The PDK used here is ASAP7 with modified .lib files: the timing, capacitance and power values were changed, while the .lef, .gds and wire RC files are unchanged. All results below are for the modified .lib, and differ from what the original PDK gives.

`src/rtl/uart_dft_pkg.sv`:
```
// Shared opcodes, response bytes and FSM state encoding for the UART/DFT command path.
package uart_dft_pkg;

  typedef logic [7:0] byte_t;

  localparam byte_t CMD_LED_ON  = 8'hA1;
  localparam byte_t CMD_LED_OFF = 8'hA0;
  localparam byte_t CMD_SCAN    = 8'hB0;
  localparam byte_t CMD_STATUS  = 8'hC0;

  localparam byte_t RSP_ACK = 8'h55;
  localparam byte_t RSP_NAK = 8'hEE;

  localparam logic [2:0] ST_IDLE    = 3'd0;
  localparam logic [2:0] ST_GET_ARG = 3'd1;
  localparam logic [2:0] ST_SHIFT   = 3'd2;
  localparam logic [2:0] ST_RESP    = 3'd3;
  localparam logic [2:0] ST_WAIT_TX = 3'd4;

endpackage

```
`src/rtl/scan_shift_seq.sv`:
```
// Scan shift sequencer: drives scan_enable/scan_in for SCAN_LEN cycles and captures scan_out LSB first.
module scan_shift_seq
  import uart_dft_pkg::*;
#(
  parameter int SCAN_LEN = 8
) (
  input  logic  clk,
  input  logic  rst,
  input  logic  start,
  input  byte_t arg,
  input  logic  scan_out,
  output logic  scan_enable,
  output logic  scan_in,
  output logic  done,
  output byte_t capture
);

  localparam logic [2:0] LAST_IDX = 3'(SCAN_LEN - 1);

  logic [2:0] idx;
  byte_t      arg_r;
  byte_t      cap_r;

  always_ff @(posedge clk or posedge rst) begin
    if (rst) begin
      scan_enable <= 1'b0;
      scan_in     <= 1'b0;
      idx         <= 3'd0;
      arg_r       <= 8'h00;
      cap_r       <= 8'h00;
    end else if (start) begin
      scan_enable <= 1'b1;
      scan_in     <= arg[0];
      idx         <= 3'd0;
      arg_r       <= arg;
      cap_r       <= 8'h00;
    end else if (scan_enable) begin
      cap_r[idx] <= scan_out;
      if (idx == LAST_IDX) begin
        scan_enable <= 1'b0;
        scan_in     <= 1'b0;
      end else begin
        idx     <= idx + 3'd1;
        scan_in <= arg_r[idx + 3'd1];
      end
    end
  end

  // Final capture bit is merged combinationally so the controller can load it on the last shift edge.
  assign done = scan_enable && (idx == LAST_IDX);

  always_comb begin
    capture      = cap_r;
    capture[idx] = scan_out;
  end

endmodule

```
`src/rtl/uart_cmd_ctrl.sv`:
```
// UART command controller: opcode decode, scan argument timeout, TX response scheduling, error tracking.
// Optional status opcode and drop counter enabled by UART_CMD_STATUS_EN.
//
// state      | meaning
// IDLE       | waiting for an opcode byte
// GET_ARG    | waiting for the scan argument byte, timeout running
// SHIFT      | scan sequencer shifting argument in / capture out
// RESP       | response byte loaded, waiting for TX to be free
// WAIT_TX    | tx_start issued, waiting for tx_busy to rise then fall
module uart_cmd_ctrl
  import uart_dft_pkg::*;
#(
  parameter int SCAN_LEN    = 8,
  parameter int TIMEOUT_CYC = 1024
) (
  input  logic       clk,
  input  logic       rst,
  input  logic [7:0] rx_data,
  input  logic       rx_valid,
  output logic [7:0] tx_data,
  output logic       tx_start,
  input  logic       tx_busy,
  output logic       led,
  output logic       scan_enable,
  output logic       scan_in,
  input  logic       scan_out,
  output logic       busy,
  output logic       err
);

  localparam int TW = $clog2(TIMEOUT_CYC + 1);

  logic [2:0]    state;
  logic [TW-1:0] to_cnt;
  logic          seen_busy;
  logic          scan_start;
  logic          scan_done;
  byte_t         capture;
  logic          drop;
  byte_t         status_byte;
  logic          status_ok;

  assign busy       = (state != ST_IDLE);
  assign scan_start = (state == ST_GET_ARG) && rx_valid;
  assign drop       = rx_valid &&
                      ((state == ST_SHIFT) || (state == ST_RESP) || (state == ST_WAIT_TX));

  scan_shift_seq #(.SCAN_LEN(SCAN_LEN)) u_scan (
    .clk         (clk),
    .rst         (rst),
    .start       (scan_start),
    .arg         (rx_data),
    .scan_out    (scan_out),
    .scan_enable (scan_enable),
    .scan_in     (scan_in),
    .done        (scan_done),
    .capture     (capture)
  );

`ifdef UART_CMD_STATUS_EN
  logic [3:0] drop_cnt;

  always_ff @(posedge clk or posedge rst) begin
    if (rst) begin
      drop_cnt <= 4'd0;
    end else if (drop && (drop_cnt != 4'hF)) begin
      drop_cnt <= drop_cnt + 4'd1;
    end
  end

  assign status_byte = {led, err, 2'b00, drop_cnt};
  assign status_ok   = 1'b1;
`else
  assign status_byte = RSP_NAK;
  assign status_ok   = 1'b0;
`endif

  always_ff @(posedge clk or posedge rst) begin
    if (rst) begin
      state     <= ST_IDLE;
      led       <= 1'b0;
      err       <= 1'b0;
      tx_data   <= 8'h00;
      tx_start  <= 1'b0;
      to_cnt    <= '0;
      seen_busy <= 1'b0;
    end else begin
      tx_start <= 1'b0;
      if (drop) err <= 1'b1;

      case (state)
        ST_IDLE: begin
          if (rx_valid) begin
            state <= ST_RESP;
            case (rx_data)
              CMD_LED_ON: begin
                led     <= 1'b1;
                tx_data <= RSP_ACK;
              end
              CMD_LED_OFF: begin
                led     <= 1'b0;
                tx_data <= RSP_ACK;
              end
              CMD_SCAN: begin
                state  <= ST_GET_ARG;
                to_cnt <= TW'(TIMEOUT_CYC - 1);
              end
              default: begin
                if ((rx_data == CMD_STATUS) && status_ok) begin
                  tx_data <= status_byte;
                end else begin
                  tx_data <= RSP_NAK;
                  err     <= 1'b1;
                end
              end
            endcase
          end
        end

        // An argument arriving on the expiry cycle takes priority over the timeout.
        ST_GET_ARG: begin
          if (rx_valid) begin
            state <= ST_SHIFT;
          end else if (to_cnt == '0) begin
            err     <= 1'b1;
            tx_data <= RSP_NAK;
            state   <= ST_RESP;
          end else begin
            to_cnt <= to_cnt - TW'(1);
          end
        end

        ST_SHIFT: begin
          if (scan_done) begin
            tx_data <= capture;
            state   <= ST_RESP;
          end
        end

        ST_RESP: begin
          if (!tx_busy) begin
            tx_start  <= 1'b1;
            seen_busy <= 1'b0;
            state     <= ST_WAIT_TX;
          end
        end

        ST_WAIT_TX: begin
          if (tx_busy) begin
            seen_busy <= 1'b1;
          end else if (seen_busy) begin
            state <= ST_IDLE;
          end
        end

        default: state <= ST_IDLE;
      endcase
    end
  end

endmodule
```
`config.mk`:
```
export PLATFORM = asap7
export DESIGN_NAME = uart_cmd_ctrl
export DESIGN_NICKNAME = d
export VERILOG_FILES = /design/src/rtl/uart_dft_pkg.sv /design/src/rtl/scan_shift_seq.sv /design/src/rtl/uart_cmd_ctrl.sv
export SDC_FILE = /design/constraint.sdc
export NUM_CORES = 1
export LEC_CHECK = 0
export BC_NLDM_LIB_FILES = /design/modified/asap7sc7p5t_AO_RVT_FF_nldm_211120.lib /design/modified/asap7sc7p5t_INVBUF_RVT_FF_nldm_220122.lib /design/modified/asap7sc7p5t_OA_RVT_FF_nldm_211120.lib /design/modified/asap7sc7p5t_SIMPLE_RVT_FF_nldm_211120.lib /design/modified/asap7sc7p5t_SEQ_RVT_FF_nldm_220123.lib
export BUFFER_PORTS_ARGS = -buffer_cell BUFx2_ASAP7_75t_R
export CORE_AREA = 3 3 11.8 12
export CORNER = BC
export CTS_BUF_LIST = BUFx16f_ASAP7_75t_R
export CTS_CLUSTER_SIZE = 12
export DETAILED_ROUTE_END_ITERATION = 8
export DIE_AREA = 0 0 14.8 15
export PLACE_DENSITY = 0.74
export RECOVER_POWER = 25
export SLEW_MARGIN = 0
export SYNTH_ARGS = -nofsm -noshare
export SYNTH_HDL_FRONTEND = slang
export SYNTH_SLANG_ARGS = --single-unit
```
`constraint.sdc`:
```
# times in ps, capacitances in fF
create_clock -name clk -period 319 [get_ports clk]
set_clock_uncertainty 20 [all_clocks]
set_input_delay 63.8 -clock clk [delete_from_list [all_inputs] [get_ports clk]]
set_output_delay 63.8 -clock clk [all_outputs]
set_load 2 [all_outputs]
```
`asap7_excerpts/config.mk`:
```
# From asap7/config.mk (excerpt)
# The design's config.mk overrides what is set with ?=.
export DONT_USE_CELLS          = *x1p*_ASAP7* *xp*_ASAP7*
export DONT_USE_CELLS          += SDF* ICG*
export IO_PLACER_H             ?= M4
export IO_PLACER_V             ?= M5
export MIN_ROUTING_LAYER       ?= M2
export MIN_CLK_ROUTING_LAYER   ?= M4
export MAX_ROUTING_LAYER       ?= M7
```
`asap7_excerpts/tech.lef`:
```
# From asap7/lef/asap7_tech_1x_201209.lef (excerpt)
LAYER M2
  TYPE ROUTING ;
  DIRECTION HORIZONTAL ;
  WIDTH 0.018 ;
  PITCH 0.045 0.036 ;
END M2
LAYER M3
  TYPE ROUTING ;
  DIRECTION VERTICAL ;
  PITCH 0.036 ;
  WIDTH 0.018 ;
END M3
LAYER M4
  TYPE ROUTING ;
  DIRECTION HORIZONTAL ;
  PITCH 0.048 ;
  WIDTH 0.024 ;
END M4
LAYER M5
  TYPE ROUTING ;
  DIRECTION VERTICAL ;
  PITCH 0.048 ;
  WIDTH 0.024 ;
END M5
LAYER M6
  TYPE ROUTING ;
  DIRECTION HORIZONTAL ;
  PITCH 0.064 ;
  WIDTH 0.032 ;
END M6
LAYER M7
  TYPE ROUTING ;
  DIRECTION VERTICAL ;
  PITCH 0.064 ;
  WIDTH 0.032 ;
  TYPE ROUTING ;
  DIRECTION VERTICAL ;
END M7
# From asap7/lef/asap7sc7p5t_28_R_1x_220121a.lef (excerpt)
SITE asap7sc7p5t
  CLASS CORE ;
  SIZE 0.054 BY 0.270 ;
END asap7sc7p5t
```
`asap7_excerpts/setRC.tcl`:
```
# From asap7/setRC.tcl (excerpt)
# Resistance in kohm and capacitance in fF, per um of wire. Final timing uses extracted values instead.
set_layer_rc -layer M2 -resistance 4.62311E-02 -capacitance 1.84542E-01
set_layer_rc -layer M3 -resistance 3.63251E-02 -capacitance 1.53955E-01
set_layer_rc -layer M4 -resistance 2.03083E-02 -capacitance 1.89434E-01
set_layer_rc -layer M5 -resistance 1.93005E-02 -capacitance 1.71593E-01
set_layer_rc -layer M6 -resistance 1.18619E-02 -capacitance 1.76146E-01
set_layer_rc -layer M7 -resistance 1.25311E-02 -capacitance 1.47030E-01
set_wire_rc -signal -resistance 3.23151E-02 -capacitance 1.73323E-01
set_wire_rc -clock -resistance 5.13971E-02 -capacitance 1.44549E-01
```
`asap7_excerpts/modified/cells.lib`:
```
/* Modified .lib (not the original ASAP7 values) */
/* An excerpt, not the whole library; the values are the modified ones that the flow read. Cells:
   for some kinds of gate, the type with the most instances after synthesis (run 1). Some cells of
   the worst setup path after synthesis (run 1) are included. Delay tables are given for some arcs
   of that path, cut to the rows and columns near its slews and loads. Where several tables fit an
   arc's edges, the slowest sets its delay; tables that set no delay on this path are left out. The
   other tables are samples, cut to their first index points. Units and nominal conditions, the same
   in each file, are given once. Other cells, attributes and tables are omitted. */
/* /design/modified/asap7sc7p5t_AO_RVT_FF_nldm_211120.lib (modified) */
library (asap7sc7p5t_AO_RVT_FF_nldm_211120) {
  delay_model : table_lookup;
  capacitive_load_unit (1,ff);
  leakage_power_unit : "1pW";
  time_unit : "1ps";
  voltage_unit : "1V";
  nom_voltage : 0.77;
  lu_table_template (delay_template_7x7_x1) {
    variable_1 : input_net_transition;
    variable_2 : total_output_net_capacitance;
  }
  cell (AO21x1_ASAP7_75t_R) {
    area : 0.08748;
    leakage_power () {
      value : 36.0866;
    }
    pin (Y) {
      direction : output;
      function : "(A1 * A2) + (B)";
      max_capacitance : 46.08;
    }
    pin (A1) {
      direction : input;
      capacitance : 0.601408;
    }
    pin (A2) {
      direction : input;
      capacitance : 0.615148;
    }
    pin (B) {
      direction : input;
      capacitance : 0.615429;
    }
  }
  cell (AO32x1_ASAP7_75t_R) {
    area : 0.11664;
    pin (Y) {
      direction : output;
      function : "(A1 * A2 * A3) + (B1 * B2)";
      max_capacitance : 46.08;
      timing () {
        related_pin : "B1";
        timing_sense : positive_unate;
        timing_type : combinational;
        when : "(A1 * A2 * !A3 * B2)";
        cell_fall (delay_template_7x7_x1) {
          index_1 ("20, 40, 80");
          index_2 ("0.72, 1.44, 2.88");
          values ( \
            "29.5463, 32.473, 37.3562", \
            "36.28, 39.204, 44.0229", \
            "45.3248, 48.4512, 53.5251" \
          );
        }
      }
    }
    pin (A1) {
      direction : input;
      capacitance : 0.539255;
    }
    pin (A2) {
      direction : input;
      capacitance : 0.455645;
    }
    pin (A3) {
      direction : input;
      capacitance : 0.501925;
    }
    pin (B1) {
      direction : input;
      capacitance : 0.471332;
    }
    pin (B2) {
      direction : input;
      capacitance : 0.429796;
    }
  }
}
/* /design/modified/asap7sc7p5t_INVBUF_RVT_FF_nldm_220122.lib (modified) */
library (asap7sc7p5t_INVBUF_RVT_FF_nldm_211120) {
  lu_table_template (delay_template_7x7_x1) {
    variable_1 : input_net_transition;
    variable_2 : total_output_net_capacitance;
  }
  cell (BUFx2_ASAP7_75t_R) {
    area : 0.0729;
    leakage_power () {
      value : 62.6246;
    }
    pin (Y) {
      direction : output;
      function : "A";
      max_capacitance : 92.16;
    }
    pin (A) {
      direction : input;
      capacitance : 0.582812;
    }
  }
  cell (BUFx6f_ASAP7_75t_R) {
    area : 0.1458;
    pin (Y) {
      direction : output;
      function : "A";
      max_capacitance : 184.32;
      timing () {
        related_pin : "A";
        timing_sense : positive_unate;
        timing_type : combinational;
        cell_fall (delay_template_7x7_x1) {
          index_1 ("20, 40, 80");
          index_2 ("5.76, 11.52");
          values ( \
            "25.6803, 29.5289", \
            "32.0778, 36.1049", \
            "41.0853, 45.4163" \
          );
        }
      }
    }
    pin (A) {
      direction : input;
      capacitance : 1.34649;
    }
  }
  cell (INVx1_ASAP7_75t_R) {
    area : 0.04374;
    leakage_power () {
      value : 17.9389;
    }
    pin (Y) {
      direction : output;
      function : "!A";
      max_capacitance : 46.08;
      timing () {
        related_pin : "A";
        timing_sense : negative_unate;
        timing_type : combinational;
        cell_rise (delay_template_7x7_x1) {
          index_1 ("5, 10");
          index_2 ("0.72, 1.44, 2.88");
          values ( \
            "7.31025, 10.0899, 15.5328", \
            "9.39056, 12.4568, 17.8752" \
          );
        }
      }
    }
    pin (A) {
      direction : input;
      capacitance : 0.683716;
    }
  }
}
/* /design/modified/asap7sc7p5t_OA_RVT_FF_nldm_211120.lib (modified) */
library (asap7sc7p5t_OA_RVT_FF_nldm_211120) {
  lu_table_template (delay_template_7x7_x1) {
    variable_1 : input_net_transition;
    variable_2 : total_output_net_capacitance;
  }
  cell (OA21x2_ASAP7_75t_R) {
    area : 0.10206;
    leakage_power () {
      value : 88.7947;
    }
    pin (Y) {
      direction : output;
      function : "(A1 * B) + (A2 * B)";
      max_capacitance : 92.16;
    }
    pin (A1) {
      direction : input;
      capacitance : 0.754396;
    }
    pin (A2) {
      direction : input;
      capacitance : 0.791158;
    }
    pin (B) {
      direction : input;
      capacitance : 0.776312;
    }
  }
  cell (OAI21x1_ASAP7_75t_R) {
    area : 0.11664;
    pin (Y) {
      direction : output;
      function : "(!A1 * !A2) + (!B)";
      max_capacitance : 46.08;
      timing () {
        related_pin : "B";
        timing_sense : negative_unate;
        timing_type : combinational;
        when : "(!A1 * A2)";
        cell_fall (delay_template_7x7_x1) {
          index_1 ("20, 40");
          index_2 ("2.88, 5.76, 11.52");
          values ( \
            "21.4791, 29.874, 46.0393", \
            "27.2935, 37.8151, 54.7478" \
          );
        }
      }
    }
    pin (A1) {
      direction : input;
      capacitance : 1.51184;
    }
    pin (A2) {
      direction : input;
      capacitance : 1.31628;
    }
    pin (B) {
      direction : input;
      capacitance : 1.68225;
    }
  }
}
/* /design/modified/asap7sc7p5t_SIMPLE_RVT_FF_nldm_211120.lib (modified) */
library (asap7sc7p5t_SIMPLE_RVT_FF_nldm_250407) {
  lu_table_template (delay_template_7x7) {
    variable_1 : input_net_transition;
    variable_2 : total_output_net_capacitance;
  }
  power_lut_template (power_template_7x7) {
    variable_1 : input_transition_time;
    variable_2 : total_output_net_capacitance;
  }
  cell (AND3x1_ASAP7_75t_R) {
    area : 0.08748;
    cell_leakage_power : 56.0996;
    leakage_power () {
      value : 56.0996;
    }
    pin (Y) {
      direction : output;
      function : "(A * B * C)";
      max_capacitance : 46.08;
      timing () {
        related_pin : "A";
        timing_sense : positive_unate;
        timing_type : combinational;
        cell_rise (delay_template_7x7) {
          index_1 ("5, 10, 20");
          index_2 ("0.72, 1.44");
          values ( \
            "22.4482, 26.0966", \
            "24.2378, 27.8659", \
            "27.7852, 31.4324" \
          );
        }
      }
      internal_power () {
        related_pin : "C";
        rise_power (power_template_7x7) {
          index_1 ("5, 10");
          index_2 ("0.72, 1.44");
          values ( \
            "0.430929, 0.442631", \
            "0.418222, 0.429798" \
          );
        }
      }
    }
    pin (A) {
      direction : input;
      capacitance : 0.731721;
    }
    pin (B) {
      direction : input;
      capacitance : 0.685941;
    }
    pin (C) {
      direction : input;
      capacitance : 0.722867;
    }
  }
  cell (NAND2x1_ASAP7_75t_R) {
    area : 0.08748;
    cell_leakage_power : 42.3532;
    leakage_power () {
      value : 42.3532;
    }
    pin (Y) {
      direction : output;
      function : "(!A) + (!B)";
      max_capacitance : 46.08;
      timing () {
        related_pin : "A";
        timing_sense : negative_unate;
        timing_type : combinational;
        cell_rise (delay_template_7x7) {
          index_1 ("5, 10, 20");
          index_2 ("0.72, 1.44, 2.88");
          values ( \
            "8.14269, 10.2451, 14.3318", \
            "9.86368, 11.9786, 16.0931", \
            "12.909, 15.4254, 19.7022" \
          );
        }
      }
      internal_power () {
        related_pin : "B";
        rise_power (power_template_7x7) {
          index_1 ("5, 10, 20");
          index_2 ("0.72, 1.44");
          values ( \
            "0.32633, 0.356784", \
            "0.297632, 0.324054", \
            "0.287487, 0.303293" \
          );
        }
      }
    }
    pin (A) {
      direction : input;
      capacitance : 1.07898;
    }
    pin (B) {
      direction : input;
      capacitance : 1.08055;
    }
  }
  cell (NOR2x1_ASAP7_75t_R) {
    area : 0.08748;
    cell_leakage_power : 32.111;
    leakage_power () {
      value : 32.111;
    }
    pin (Y) {
      direction : output;
      function : "(!A * !B)";
      max_capacitance : 46.08;
      timing () {
        related_pin : "A";
        timing_sense : negative_unate;
        timing_type : combinational;
        cell_rise (delay_template_7x7) {
          index_1 ("5, 10, 20");
          index_2 ("0.72, 1.44");
          values ( \
            "7.96274, 10.1797", \
            "9.39302, 11.6807", \
            "11.2357, 13.9633" \
          );
        }
      }
    }
    pin (A) {
      direction : input;
      capacitance : 1.41627;
    }
    pin (B) {
      direction : input;
      capacitance : 1.43545;
    }
  }
  cell (OR2x2_ASAP7_75t_R) {
    area : 0.08748;
    cell_leakage_power : 88.6432;
    leakage_power () {
      value : 88.6432;
    }
    pin (Y) {
      direction : output;
      function : "(A) + (B)";
      max_capacitance : 92.16;
    }
    pin (A) {
      direction : input;
      capacitance : 0.694684;
    }
    pin (B) {
      direction : input;
      capacitance : 0.692171;
    }
  }
  cell (OR3x2_ASAP7_75t_R) {
    area : 0.10206;
    pin (Y) {
      direction : output;
      function : "(A) + (B) + (C)";
      max_capacitance : 92.16;
      timing () {
        related_pin : "C";
        timing_sense : positive_unate;
        timing_type : combinational;
        cell_fall (delay_template_7x7) {
          index_1 ("5, 10, 20, 40");
          index_2 ("1.44, 2.88, 5.76, 11.52");
          values ( \
            "27.6039, 30.9078, 36.2365, 45.1989", \
            "28.6158, 31.9137, 37.2411, 46.2052", \
            "30.536, 33.8295, 39.1648, 48.1181", \
            "33.8753, 37.2387, 42.6499, 51.6556" \
          );
        }
      }
    }
    pin (A) {
      direction : input;
      capacitance : 0.792031;
    }
    pin (B) {
      direction : input;
      capacitance : 0.741892;
    }
    pin (C) {
      direction : input;
      capacitance : 0.778524;
    }
  }
  cell (TIEHIx1_ASAP7_75t_R) {
    area : 0.04374;
    cell_leakage_power : 0.553501;
    leakage_power () {
      value : 0.553501;
    }
    pin (H) {
      direction : output;
      function : "1";
    }
  }
  cell (XOR2x2_ASAP7_75t_R) {
    area : 0.16038;
    cell_leakage_power : 78.86;
    leakage_power () {
      value : 78.86;
    }
    pin (Y) {
      direction : output;
      function : "(A * !B) + (!A * B)";
      max_capacitance : 92.16;
      timing () {
        related_pin : "A";
        timing_sense : non_unate;
        timing_type : combinational;
        cell_rise (delay_template_7x7) {
          index_1 ("5, 10");
          index_2 ("1.44, 2.88, 5.76");
          values ( \
            "19.4808, 21.6611, 25.3725", \
            "20.7183, 22.902, 26.6127" \
          );
        }
      }
    }
    pin (A) {
      direction : input;
      capacitance : 1.24478;
    }
    pin (B) {
      direction : input;
      capacitance : 1.35217;
    }
  }
}
/* /design/modified/asap7sc7p5t_SEQ_RVT_FF_nldm_220123.lib (modified) */
library (asap7sc7p5t_SEQ_RVT_FF_nldm_220123) {
  lu_table_template (delay_template_7x7) {
    variable_1 : input_net_transition;
    variable_2 : total_output_net_capacitance;
  }
  power_lut_template (passive_power_template_7x1) {
    variable_1 : input_transition_time;
  }
  cell (DFFASRHQNx1_ASAP7_75t_R) {
    area : 0.37908;
    leakage_power () {
      value : 127.75;
    }
    pin (QN) {
      direction : output;
      function : "IQN";
      max_capacitance : 46.08;
      timing () {
        related_pin : "CLK";
        timing_sense : non_unate;
        timing_type : rising_edge;
        cell_fall (delay_template_7x7) {
          index_1 ("5, 10");
          index_2 ("0.72, 1.44");
          values ( \
            "55.8793, 61.8743", \
            "58.2235, 64.2262" \
          );
        }
      }
    }
    pin (CLK) {
      direction : input;
      capacitance : 0.613845;
      internal_power () {
        when : "(!D * !RESETN * !SETN * !QN)";
        rise_power (passive_power_template_7x1) {
          index_1 ("5, 10, 20");
          values ( \
            "0.40809, 0.402185, 0.396466" \
          );
        }
      }
    }
    pin (D) {
      direction : input;
      capacitance : 0.760583;
    }
    pin (RESETN) {
      direction : input;
      capacitance : 0.979549;
    }
    pin (SETN) {
      direction : input;
      capacitance : 1.42064;
    }
    ff (IQN,IQNN) {
      clear : "!SETN";
      clocked_on : "CLK";
      next_state : "!D";
      preset : "!RESETN";
    }
  }
}
```
The following results are with the modified .lib, not the original.
# Yosys cells after proc, flatten, opt, wreduce, memory -nomap -nowiden

Cells that the tools add are included.

$add $sub $neg: 2
$lt $le $gt $ge: 3
Equal/unequal tests: 21
Muxes and demuxes: 48
Reduce and logical (&&, ||, !) cells: 22

Operator list:

| kind                                                                          | number |
|---|---|
| 8-bit two-way mux                                                             | 6 |
| 11-bit two-way mux                                                            | 4 |
| 3-bit two-way mux                                                             | 10 |
| 8-bit equality test (second input constant)                                   | 3 |
| 8-bit one-hot mux with 3 select lines                                         | 1 |
| 11-bit one-hot mux with 2 select lines                                        | 1 |
| 2-bit != test (second input constant)                                         | 10 |
| 1-bit two-way mux                                                             | 17 |
| 8-bit one-hot mux with 2 select lines                                         | 1 |
| 3-bit one-hot mux with 5 select lines                                         | 1 |
| 6-bit AND reduction                                                           | 2 |
| 11-bit logical NOT                                                            | 1 |
| 11-bit by 1-bit subtractor with 11-bit output (second input constant)         | 1 |
| 8-bit bitwise mux                                                             | 1 |
| 3-bit by 4-bit less-than comparator with 1-bit output (second input constant) | 2 |
| 2-bit nonzero test                                                            | 4 |
| 3-bit by 2-bit equality test with 1-bit output (second input constant)        | 2 |
| 3-bit equality test (second input constant)                                   | 2 |
| 1-bit one-hot mux with 2 select lines                                         | 3 |
| 3-bit AND reduction                                                           | 2 |
| 3-bit nonzero test                                                            | 2 |
| 5-bit AND reduction                                                           | 1 |
| 1-bit logical AND                                                             | 4 |
| 2-bit by 1-bit != test with 1-bit output (second input constant)              | 2 |
| other kinds (12)                                                              | 13 |

Register bits: 47
Bits of input ports: 13
Output and inout bits: 14
Logic and storage cells: 108

# Logic depth before layout (Yosys ltp)

Gate-level depths: netlist (run 1).

Word-level depth: 8
Mapped depth: 7
Gate-level depth less buffers: 5

# By module

From an unflattened synthesis (run 1), not the netlist that was laid out.

Cells, all modules: 304
Area, all modules: 41.932 sq um

Modules (own cells, without submodules):

| module         | instances | cells an instance | area an instance (sq um) | sequential area each (sq um) |
|---|---|---|---|---|
| uart_cmd_ctrl  | 1         | 185               | 24.786                   | 9.856 |
| scan_shift_seq | 1         | 119               | 17.146                   | 7.582 |

# Least setup slack after synthesis (run 1)

Ideal clock, no wire load.

Path kind: flip-flop to flip-flop
From: reg u_scan.idx[2]
To: reg tx_data[1]
Data arrival time: 270.9 ps
Required time: 289.0 ps
Setup slack: 18.1 ps
Stages on the path, launching flop included: 7
Cell sequence: DFFASRHQNx1 -> BUFx6f -> OR3x2 -> OA211x2 -> AOI211x1 -> OAI21x1 -> AO32x1

Word-level cells in the longest chain between the ends: 7
Elaborated cells between the ends (all ways): 12

RTL lines:

| item                                                                                                                                          | RTL line             | text |
|---|---|---|
| from (decl)                                                                                                                                   | scan_shift_seq.sv:20 | `logic [2:0] idx;` |
| from (signal assigned)                                                                                                                        | scan_shift_seq.sv:43 | `idx <= idx + 3'd1;` |
| 3-bit by 4-bit less-than comparator with 1-bit output (implied by the code) or 3-bit by 1-bit >= comparator with 1-bit output (tied branches) | scan_shift_seq.sv:54 | `capture[idx] = scan_out;` |
| 1-bit logical AND (implied by the code)                                                                                                       | scan_shift_seq.sv:54 |  |
| 1-bit two-way mux (implied by the code)                                                                                                       | scan_shift_seq.sv:54 |  |
| 1-bit demux with 3-bit select                                                                                                                 | scan_shift_seq.sv:54 |  |
| 8-bit bitwise mux                                                                                                                             | scan_shift_seq.sv:54 |  |
| 8-bit two-way mux                                                                                                                             | uart_cmd_ctrl.sv:134 | `if (scan_done) begin` |
| 8-bit one-hot mux with 3 select lines                                                                                                         | uart_cmd_ctrl.sv:91  | `case (state)` |
| to (signal assigned)                                                                                                                          | uart_cmd_ctrl.sv:110 | `tx_data <= status_byte;` |
| to (signal assigned)                                                                                                                          | uart_cmd_ctrl.sv:135 | `tx_data <= capture;` |
| to (decl)                                                                                                                                     | uart_cmd_ctrl.sv:20  | `output logic [7:0] tx_data,` |

Parallel ways exist; a longest one is shown, timed or not. The select of a mux whose other input is x is not followed.
A chain may end at the register's enable or synchronous reset.

# Worst setup path after layout (run 1)

From: reg state[1]
To: reg tx_data[5]

Word-level cells in the longest chain between the ends: 3
Elaborated cells between the ends (all ways): 11

RTL lines:

| item                                                                              | RTL line             | text |
|---|---|---|
| from (decl)                                                                       | uart_cmd_ctrl.sv:33  | `logic [2:0] state;` |
| from (signal assigned)                                                            | uart_cmd_ctrl.sv:80  | `state <= ST_IDLE;` |
| from (signal assigned)                                                            | uart_cmd_ctrl.sv:94  | `state <= ST_RESP;` |
| from (signal assigned)                                                            | uart_cmd_ctrl.sv:105 | `state <= ST_GET_ARG;` |
| 3-bit by 1-bit equality test with 1-bit output (tied with other cells)            | uart_cmd_ctrl.sv:91  |  |
| 2-bit by 1-bit != test with 1-bit output (no source line) (tied with other cells) | n/a                  |  |
| 6-bit AND reduction (no source line)                                              | n/a                  |  |

Parallel ways exist; a longest one is shown, timed or not.

# Use of the excerpt's cells after synthesis (run 1)

Instances and area:

| cell type        | number | area (sq um) |
|---|---|---|
| DFFASRHQNx1      | 46     | 17.438 |
| INVx1            | 43     | 1.881 |
| AND3x1           | 25     | 2.187 |
| NAND2x1          | 22     | 1.925 |
| AO21x1           | 19     | 1.662 |
| OA21x2           | 16     | 1.633 |
| BUFx2            | 12     | 0.875 |
| OR2x2            | 7      | 0.612 |
| NOR2x1           | 6      | 0.525 |
| AO32x1           | 4      | 0.467 |
| OAI21x1          | 3      | 0.350 |
| BUFx6f           | 2      | 0.292 |
| XOR2x2           | 1      | 0.160 |
| OR3x2            | 1      | 0.102 |
| TIEHIx1          | 1      | 0.044 |
| other types (22) | 90     | 10.818 |
| all cells        | 298    | 40.970 |

# Worst setup path after synthesis (run 1), arc by arc

Ideal clock, no wire load.

Path kind: flip-flop to flip-flop
Launch clock arrival: 0.0 ps

Arcs:

| cell type   | pins    | transitions | slew at the input (ps) | load capacitance (fF) | arc delay (ps) | output arrival (ps) |
|---|---|---|---|---|---|---|
| DFFASRHQNx1 | CLK->QN | rise->fall  | 0.0                    | 1.34                  | 58.7           | 58.7 |
| BUFx6f      | A->Y    | fall->fall  | 28.2                   | 7.73                  | 29.6           | 88.4 |
| OR3x2       | C->Y    | fall->fall  | 15.1                   | 4.94                  | 36.7           | 125.1 |
| OA211x2     | A2->Y   | fall->fall  | 22.3                   | 3.15                  | 43.0           | 168.0 |
| AOI211x1    | C->Y    | fall->rise  | 21.9                   | 2.33                  | 23.3           | 191.3 |
| OAI21x1     | B->Y    | rise->fall  | 34.7                   | 7.06                  | 39.5           | 230.8 |
| AO32x1      | B1->Y   | fall->fall  | 56.2                   | 0.76                  | 40.1           | 270.9 |

Data arrival time: 270.9 ps
Required time: 289.0 ps
Setup slack: 18.1 ps

The following results are with the modified .lib, not the original.
==> results of run 1 <==
[area by class of cell]
class	instances	area [um2]
clock buffers	5	1.604
clock inverters	3	0.2333
fillers	410	25.11
inverters	44	2.027
multi-input cells	191	20.22
flip-flops and latches	46	17.44
well taps	64	1.866
tie cells	46	2.012
repair buffers	61	5.074
[per-stage QoR]
step,hold slack (ps),utilization,std cells,cell area (um2)
3_5_place_dp,38.46,0.6354,446,48.03
5_1_grt,14.71,0.6678,460,50.48
4_1_cts,15.27,0.6624,456,50.07
6_report,16.38,0.6678,460,50.48
3_3_place_gp,37.66,0.6354,446,48.03
2_1_floorplan,36.11,-,343,42.94
[flip-flops by register name, summed over array words and instances, names as in the netlist]
name and count:
err 1, led 1, seen_busy 1, state 3, to_cnt 11, tx_data 8, tx_start 1, u_scan.arg_r 7
u_scan.cap_r 8, u_scan.idx 3, u_scan.scan_enable 1, u_scan.scan_in 1
[path summary, 6_finish.rpt]
kind	start	to	slack [ps]
max in group asynchronous	rst	tx_data[5]	165
worst max-delay path	state[1]	tx_data[5]	2
worst min register to register	tx_data[6]	tx_data[6]	38
worst max register to register	state[1]	tx_data[5]	2
min in group asynchronous	rst	u_scan.arg_r[3]	57
worst min-delay path	rx_data[2]	u_scan.arg_r[2]	16
[synthesized netlist by cell type]
cell type / number
DFFASRHQNx1: 46
INVx1: 43
AND3x1: 25
NAND2x1: 22
AO21x1: 19
AND2x2: 17
OA21x2: 16
OA211x2: 13
BUFx2: 12
AOI211x1: 11
AOI21x1: 7
OR2x2: 7
NOR2x1: 6
OR3x1: 6
AND4x1: 5
OR4x1: 5
AO32x1: 4
AOI22x1: 4
AND5x1: 3
OAI21x1: 3
OR5x1: 3
AND4x2: 2
BUFx3: 2
BUFx6f: 2
NOR3x1: 2
OR3x4: 2
AOI221x1: 1
INVx8: 1
NAND3x1: 1
OA22x2: 1
OA31x2: 1
OA33x2: 1
OR2x4: 1
OR3x2: 1
OR4x2: 1
TIEHIx1: 1
XOR2x2: 1
[routing by layer]
metal,part of all wire,up-vias
M2,0.37,1676
M5,0.017,0
M4,0.14,12
M7,0,-
M3,0.47,177
M6,0,0
M1,-,1185
[worst reg2reg max path: cells and delay by family (launching register included)]
family | cells | stage delay (ps)
flops | 1 | 90
buf+inv | 2 | 45
compound gates | 4 | 153
[report_power, final]
part,switching (mW),internal (mW),leakage [nW]
Clock,0.101,0.160,1.26
Combinational,0.445,0.555,14.0
Sequential,0.0618,0.424,3.73
[kinds of logic after synthesis]
| group | after synthesis | synth area share |
|---|---|---|
| simple gates | 109 | 0.2512 |
| compound gates | 81 | 0.2359 |
| buf+inv | 60 | 0.08221 |
| flops | 46 | 0.4256 |
| xor+xnor | 1 | 0.003915 |
| other cells | 1 | 0.001068 |
[repair_timing]
action | 4_1_cts | 5_1_grt
gates cloned | 0 | 0
resized for setup | 2 | 4
setup endpoints to repair | 4 | 12
setup buffers | 2 | 4
pin swaps | 3 | 6
==> flow_metrics.py, run 1 <==
metrics = {
    "outcome": {
        "status": "finished clean",
    },
    "synthesis": {
        "synthCells": 298,
        "netlist_area_um2": 40.97,
        "seq_area_frac_synth": 0.4256,
        "synth_area_leader_cell": "DFFASRHQNx1",
        "synth_area_leaders": "DFFASRHQNx1 43%, AND3x1 5.3%, AOI211x1 4.7%",
        "yosysTopAreaCellShare": 0.4256,
        "ys_types": 37,
        "ys_ff_latch": 46,
        "ys_warn_count": 1,
        "avgSynthCellArea_um2": 0.1375,
    },
    "timing": {
        "hold_viol": 0,
        "finalMaxSlewViolations": 0,
        "max-slew-margin-rel": 0.2144,
        "period_minus_slack_ps": 317.1,
        "fin_crit_sh": 0.9940,
        "rsz0062_at_grt": "yes",
        "worst_slew_pin_slew_ps": 251.4,
        "setup_tns_ps": 0,
        "fmax_mhz": 3154,
        "setup_viol": 0,
        "worst_slack_ps": 1.911,
    },
    "setup_path": {
        "cpMaxStageDelayCell": "DFFASRHQNx1",
        "start_kind": "flip-flop",
        "critPathArrivalTime_ps": 336,
        "cp.depth": 6,
        "cp_max_fo": 8,
        "cp.required_ps": 337,
        "critical-path-top-delay-family": "compound AO/OA/AOI/OAI gates",
        "crit_chain": "BUFx6f > INVx8 > OA211x2 > AOI211x1 > OAI21x1 > AO32x1",
        "slowest_delay_ps": 90,
        "worst_setup_path_end_kind": "flip-flop",
        "reg2regPathDepth": 6,
        "crit_buf_inv": 2,
        "crit_type": "flip-flop to flip-flop",
    },
    "die": {
        "dieArea_um2": 222.0,
        "dieHeight_um": 15,
        "initial_core_util": 0.5421,
        "top_level_ports": 27,
        "core_region_area_um2": 75.58,
        "die_w_um": 14.80,
        "std_cell_rows": 32,
    },
    "clock_tree": {
        "clkSinkCount": 46,
        "cts_tree": "built",
        "cts_root_buf": "BUFx16f",
        "h-tree-depth": 2,
        "cts.hold.buffers_added": 0,
        "cts_max_path_buffers": 2,
        "clk_pin_slew_ps": 15,
        "insertion_delay_ps": 47,
        "cts_buffers": 5,
    },
    "routing": {
        "via_count": 3050,
        "first_pass_iters": 3,
        "drt-m2-wl_um": 308,
        "drc": 0,
        "wl_m3_um": 392,
        "drtIter0Drc": 52,
        "wl_m4_um": 113,
        "ant_nets": 0,
        "wl_um": 829,
        "vias_per_cell": 6.630,
        "avgRoutedWirePerCell_um": 1.802,
    },
    "finish": {
        "final_cell_mix": "46 x DFFASRHQNx1, 46 x TIEHIx1, 43 x INVx1",
        "drive_above_1_share": 0.3485,
        "area_growth_pct": 23.20,
        "antenna_cells": 0,
        "fin_nets": 408,
    },
    "power_and_ir_drop": {
        "power_mw": 1.747,
        "power.density_mw_per_mm2": 34600,
        "p_leak_nw": 18.98,
        "vdd_ir_drop_max_uv": 9273,
    },
    "global_routing": {
        "grt.m4_usage": 0.02372,
        "top_usage_layer": "M2",
        "grt_pass1_vias": 2840,
        "use_m2": 0.1006,
        "grt_pass1_wl_um": 1348,
        "grt_overflow": 0,
        "grtUsagem3": 0.08618,
        "track_usage": 0.04522,
        "grt_max_degree": 47,
    },
    "hold_path": {
        "hold_class": "primary input to flip-flop",
        "worstHoldPathCells": 2,
    },
    "placement": {
        "place_congestion": 0.5783,
        "io_buffers": 26,
        "dp_hpwl_um": 642.2,
        "pre_cts_ws_ps": -2.049,
    },
    "job": {
        "max_cap_viol_count": 0,
    },
}
No activity file was read; power rests on OpenSTA's default activity.
==> run 2, diff against run 1 <==
--- a/config.mk
+++ b/config.mk
@@ -9,7 +9,6 @@
 export BUFFER_PORTS_ARGS = -buffer_cell BUFx2_ASAP7_75t_R
 export CORE_AREA = 3 3 11.8 12
 export CORNER = BC
-export CTS_BUF_LIST = BUFx16f_ASAP7_75t_R
 export CTS_CLUSTER_SIZE = 12
 export DETAILED_ROUTE_END_ITERATION = 8
 export DIE_AREA = 0 0 14.8 15
The following results are with the modified .lib, not the original.
==> flow_metrics.py, run 2 (same netlist as run 1, synthesis figures left out) <==
metrics = {
    "routing": {
        "vias_per_cell": 6.635,
        "ant_nets": 0,
        "drtIter0Drc": 64,
        "wl_um": 850,
        "first_pass_iters": 4,
        "via_count": 3125,
        "avgRoutedWirePerCell_um": 1.805,
        "drc": 0,
    },
    "finish": {
        "largest_reg_flops": 11,
        "area_growth_pct": 23.20,
        "drive_above_1_share": 0.3710,
        "final_cell_area_um2": 50.48,
        "top_register": "to_cnt",
        "fin_cells": 471,
        "fill_cells": 421,
        "top_regs": "to_cnt: 11 flops, tx_data: 8 flops, u_scan.cap_r: 8 flops",
        "final_cell_mix": "46 x DFFASRHQNx1, 46 x TIEHIx1, 42 x INVx1",
        "fin_nets": 419,
        "final_core_utilization": 0.6678,
        "antenna_cells": 0,
    },
    "placement": {
        "io_buffers": 26,
        "place_congestion": 0.5783,
        "dp_cells": 446,
        "dp_hpwl_um": 642.2,
        "placed_cell_area_um2": 48.03,
    },
    "setup_path": {
        "cp_max_fo": 8,
        "slowest_delay_ps": 80,
        "cpMaxStageDelayCell": "DFFASRHQNx1",
        "start_kind": "flip-flop",
        "crit_type": "flip-flop to flip-flop",
        "worst_setup_path_end_kind": "flip-flop",
        "crit_chain": "BUFx3 > AND2x4 > OA211x2 > AOI211x1 > OAI21x1 > AOI22x1",
        "reg2regPathDepth": 6,
        "critPathArrivalTime_ps": 341,
        "cp.required_ps": 342,
    },
    "global_routing": {
        "grt_pass1_wl_um": 1377,
        "grt_pass1_vias": 2914,
        "track_usage": 0.04612,
        "grt_overflow": 0,
        "grt_max_degree": 47,
    },
    "die": {
        "dieArea_um2": 222.0,
        "initial_core_util": 0.5421,
        "std_cell_rows": 32,
        "core_region_area_um2": 75.58,
        "top_level_ports": 27,
        "dieHeight_um": 15,
        "die_w_um": 14.80,
    },
    "power_and_ir_drop": {
        "p_leak_nw": 18.78,
        "power.density_mw_per_mm2": 32300,
        "switching_share": 0.3674,
        "vdd_ir_drop_max_uv": 8165,
        "intPower_mw": 1.031,
        "comb_power_share": 0.631,
        "p_sw_uw": 599.0,
        "pwr-share-clk": 0.074,
        "seqPwrFrac": 0.295,
    },
    "clock_tree": {
        "insertion_delay_ps": 64,
        "clk_pin_slew_ps": 53,
        "cts_tree": "built",
        "cts_max_path_buffers": 2,
        "clkSinkCount": 46,
        "cts_root_buf": "BUFx2",
        "h-tree-depth": 2,
        "cts_buffers": 5,
    },
    "timing": {
        "rsz0062_at_grt": "yes",
        "finalMaxSlewViolations": 0,
        "max-slew-margin-rel": 0.1892,
        "setup_viol": 0,
        "worst_slew_pin_slew_ps": 259.5,
        "setup_tns_ps": 0,
        "period_minus_slack_ps": 317.3,
        "hold_viol": 0,
        "fin_crit_sh": 0.9945,
        "whs_ps": 5.627,
        "fmax_mhz": 3152,
    },
    "job": {
        "max_cap_viol_count": 0,
    },
    "outcome": {
        "status": "finished clean",
    },
    "hold_path": {
        "worstHoldPathCells": 3,
        "hold_class": "primary input to flip-flop",
    },
}
run 2: cell type report:
class | instances | area, um2 | share of cell area
Clock buffer | 5 | 0.3645 | 0.007221
Clock inverter | 3 | 0.2333 | 0.004622
Inverter | 44 | 2.056 | 0.04073
Multi-Input combinational cell | 191 | 20.60 | 0.4081
Sequential cell | 46 | 17.44 | 0.3455
Tap cell | 64 | 1.866 | 0.03697
Tie cell | 46 | 2.012 | 0.03986
Timing Repair Buffer | 72 | 5.905 | 0.1170
run 2: worst paths after layout:
| path | slack (ps) | from | to |
|---|---|---|---|
| max in group asynchronous | 164 | rst | tx_data[5] |
| worst min register to register | 37 | tx_data[6] | tx_data[6] |
| worst max register to register | 2 | state[2] | tx_data[0] |
| worst max-delay path | 2 | state[2] | tx_data[0] |
| worst min-delay path | 6 | rx_data[0] | u_scan.scan_in |
| min in group asynchronous | 46 | rst | u_scan.arg_r[3] |
run 2: worst max-delay path, delay by kind of cell (launching register included):
kind | cells | cell delay (ps)
AOI/OAI and AO/OA | 4 | 136
DFF | 1 | 80
buffers and inverters | 1 | 33
and+or+nand+nor | 1 | 26
run 2: stage by stage:
| step | total power, mW | setup slack, ps |
|---|---|---|
| 6_report | 1.630 | 1.740 |
| 5_1_grt | 1.683 | -5.157 |
| 4_1_cts | 1.607 | -1.249 |
| 3_5_place_dp | 1.463 | -2.049 |
| 3_3_place_gp | 1.450 | 5.483 |
| 2_1_floorplan | 1.318 | 18.05 |
run 2: timing repair:
action,in CTS,in global routing
hold endpoints to repair,55,0
hold buffers,9,0
endpoints found under the setup margin,11,12
resized for setup,7,7
setup buffers,6,3
pin swaps,3,7
run 2: power groups by stage:
stage / sequential, mW / clock, mW / combinational (mW)
5_1_grt: 0.485 / 0.129 / 1.07
3_5_place_dp: 0.492 / 0 / 0.970
3_3_place_gp: 0.491 / 0 / 0.960
6_report: 0.480 / 0.121 / 1.03
4_1_cts: 0.479 / 0.123 / 1.00
2_1_floorplan: 0.483 / 0 / 0.835
run 2: per-layer routing:
layer | routed length, um | track usage | vias to the layer above
M6 | 0 | 0 | 0
M4 | 111 | 0.02408 | 16
M3 | 411 | 0.09004 | 189
M7 | 0 | 0 | -
M2 | 311 | 0.1007 | 1713
M1 | - | - | 1207
M5 | 16 | 0.009447 | 0
==> run 3, diff against run 2 <==
--- a/config.mk
+++ b/config.mk
@@ -12,7 +12,7 @@
 export CTS_CLUSTER_SIZE = 12
 export DETAILED_ROUTE_END_ITERATION = 8
 export DIE_AREA = 0 0 14.8 15
-export PLACE_DENSITY = 0.74
+export PLACE_DENSITY = 0.71
 export RECOVER_POWER = 25
 export SLEW_MARGIN = 0
 export SYNTH_ARGS = -nofsm -noshare
The following results are with the modified .lib, not the original.
==> flow_metrics.py, run 3 (same netlist as run 1, synthesis figures left out) <==
metrics = {
    "routing": {
        "drc": 0,
        "first_pass_iters": 3,
        "vias_per_cell": 6.432,
        "ant_nets": 0,
        "avgRoutedWirePerCell_um": 1.755,
        "drtIter0Drc": 85,
        "wl_um": 832,
        "via_count": 3049,
    },
    "finish": {
        "largest_reg_flops": 11,
        "area_growth_pct": 23.91,
        "drive_above_1_share": 0.3756,
        "fill_cells": 431,
        "fin_nets": 422,
        "top_regs": "to_cnt: 11 flops, tx_data: 8 flops, u_scan.cap_r: 8 flops",
        "multiInputGateArea_um2": 20.43,
        "final_cell_mix": "46 x DFFASRHQNx1, 46 x TIEHIx1, 41 x INVx1",
        "regArea_um2": 17.44,
        "top_register": "to_cnt",
        "final_cell_area_um2": 50.77,
        "antenna_cells": 0,
    },
    "clock_tree": {
        "cts_root_buf": "BUFx2",
        "clk_pin_slew_ps": 50,
        "cts_buffers": 5,
        "cts_max_path_buffers": 2,
        "insertion_delay_ps": 64,
        "cts_tree": "built",
        "h-tree-depth": 2,
        "clkSinkCount": 46,
    },
    "setup_path": {
        "reg2regPathDepth": 5,
        "critPathArrivalTime_ps": 237,
        "crit_type": "flip-flop to output pin",
        "worstReg2RegEnd": "tx_data[6]",
        "slowest_delay_ps": 83,
        "crit_chain": "BUFx3 > AND3x4 > INVx3 > BUFx6f",
        "cpMaxStageDelayCell": "DFFASRHQNx1",
        "start_kind": "flip-flop",
        "cp_max_fo": 3,
        "worstReg2RegStart": "state[2]",
        "cp.required_ps": 235,
        "r2r_slack_ps": 3,
        "worst_setup_path_end_kind": "output pin",
    },
    "timing": {
        "setup_viol": 1,
        "setup_tns_ps": -1.497,
        "max-slew-margin-rel": 0.2405,
        "rsz0062_at_grt": "yes",
        "worst_slew_pin_slew_ps": 243.1,
        "hold_viol": 0,
        "period_minus_slack_ps": 320.5,
        "finalMaxSlewViolations": 0,
        "fin_crit_sh": 1.005,
        "worst_slack_ps": -1.497,
        "whs_ps": 5.596,
        "fmax_mhz": 3120,
    },
    "die": {
        "dieHeight_um": 15,
        "core_region_area_um2": 75.58,
        "dieArea_um2": 222.0,
        "top_level_ports": 27,
        "std_cell_rows": 32,
        "die_w_um": 14.80,
        "initial_core_util": 0.5421,
    },
    "placement": {
        "io_buffers": 26,
        "dp_hpwl_um": 637.9,
        "placed_cell_area_um2": 48.06,
        "place_congestion": 0.5625,
        "pre_cts_ws_ps": 2.399,
    },
    "global_routing": {
        "grt.m4_usage": 0.02372,
        "grt_max_degree": 24,
        "track_usage": 0.04572,
        "use_m2": 0.1050,
        "grt_pass1_vias": 2807,
        "grt_pass1_wl_um": 1350,
        "grtUsagem3": 0.08459,
        "grt_overflow": 0,
        "top_usage_layer": "M2",
    },
    "job": {
        "max_cap_viol_count": 0,
    },
    "hold_path": {
        "worstHoldPathCells": 3,
        "min_from": "rx_data[0]",
        "min_to": "u_scan.scan_in",
        "hold_class": "primary input to flip-flop",
    },
    "outcome": {
        "status": "finished, violations left",
        "violations": "setup timing",
    },
    "power_and_ir_drop": {
        "power.density_mw_per_mm2": 32020,
        "power_mw": 1.626,
        "p_leak_nw": 18.98,
        "vdd_ir_drop_max_uv": 7600,
    },
}
[run 3: worst max path at each step]
stage,slack [ps],startpoint,end
floorplan,18,u_scan.idx[2],tx_data[1]
global placement,6,state[0],to_cnt[10]
detailed placement,2,state[0],to_cnt[10]
CTS,-5,state[0],tx_data[7]
global route,-9,state[0],busy
finish,-1,state[0],busy
[run 3: where the power goes]
group          internal, mW  switching (mW)  total (mW)
Clock                0.0374          0.0813       0.119
Sequential            0.423          0.0564       0.479
Combinational         0.574           0.454        1.03
Total                  1.03           0.592        1.63
[run 3: cell type report]
class | count | share of cell area
tap | 64 | 0.03676
timing repair buffer | 75 | 0.1252
sequential | 46 | 0.3435
clock inverter | 2 | 0.002585
multi-input combinational | 191 | 0.4024
tie | 46 | 0.03963
clock buffer | 6 | 0.009190
inverter | 44 | 0.04078
[run 3: metrics by stage]
stage               instances  utilization
finish                    474       0.6717
global route              474       0.6717
CTS                       467       0.6597
detailed placement        447       0.6358
global placement          447       0.6358
floorplan                 343            -
[run 3: critical path, delay by kind of cell, from the launching register on]
family	cells	cell delay [ps]
buf+inv	3	58
flops	1	83
simple gates	1	32
[run 3: what timing repair did]
action	4_1_cts	5_1_grt
hold endpoints to repair	30	0
endpoints found under the setup margin	10	26
setup buffers	3	7
hold buffers	9	0
pin swaps	6	13
gates resized for setup	8	8
[run 3: per-layer routing]
| metal | vias to the layer above | routed length, um |
|---|---|---|
| M4 | 14 | 103 |
| M5 | 0 | 14 |
| M3 | 146 | 382 |
| M7 | - | 0 |
| M1 | 1213 | - |
| M6 | 0 | 0 |
| M2 | 1676 | 331 |
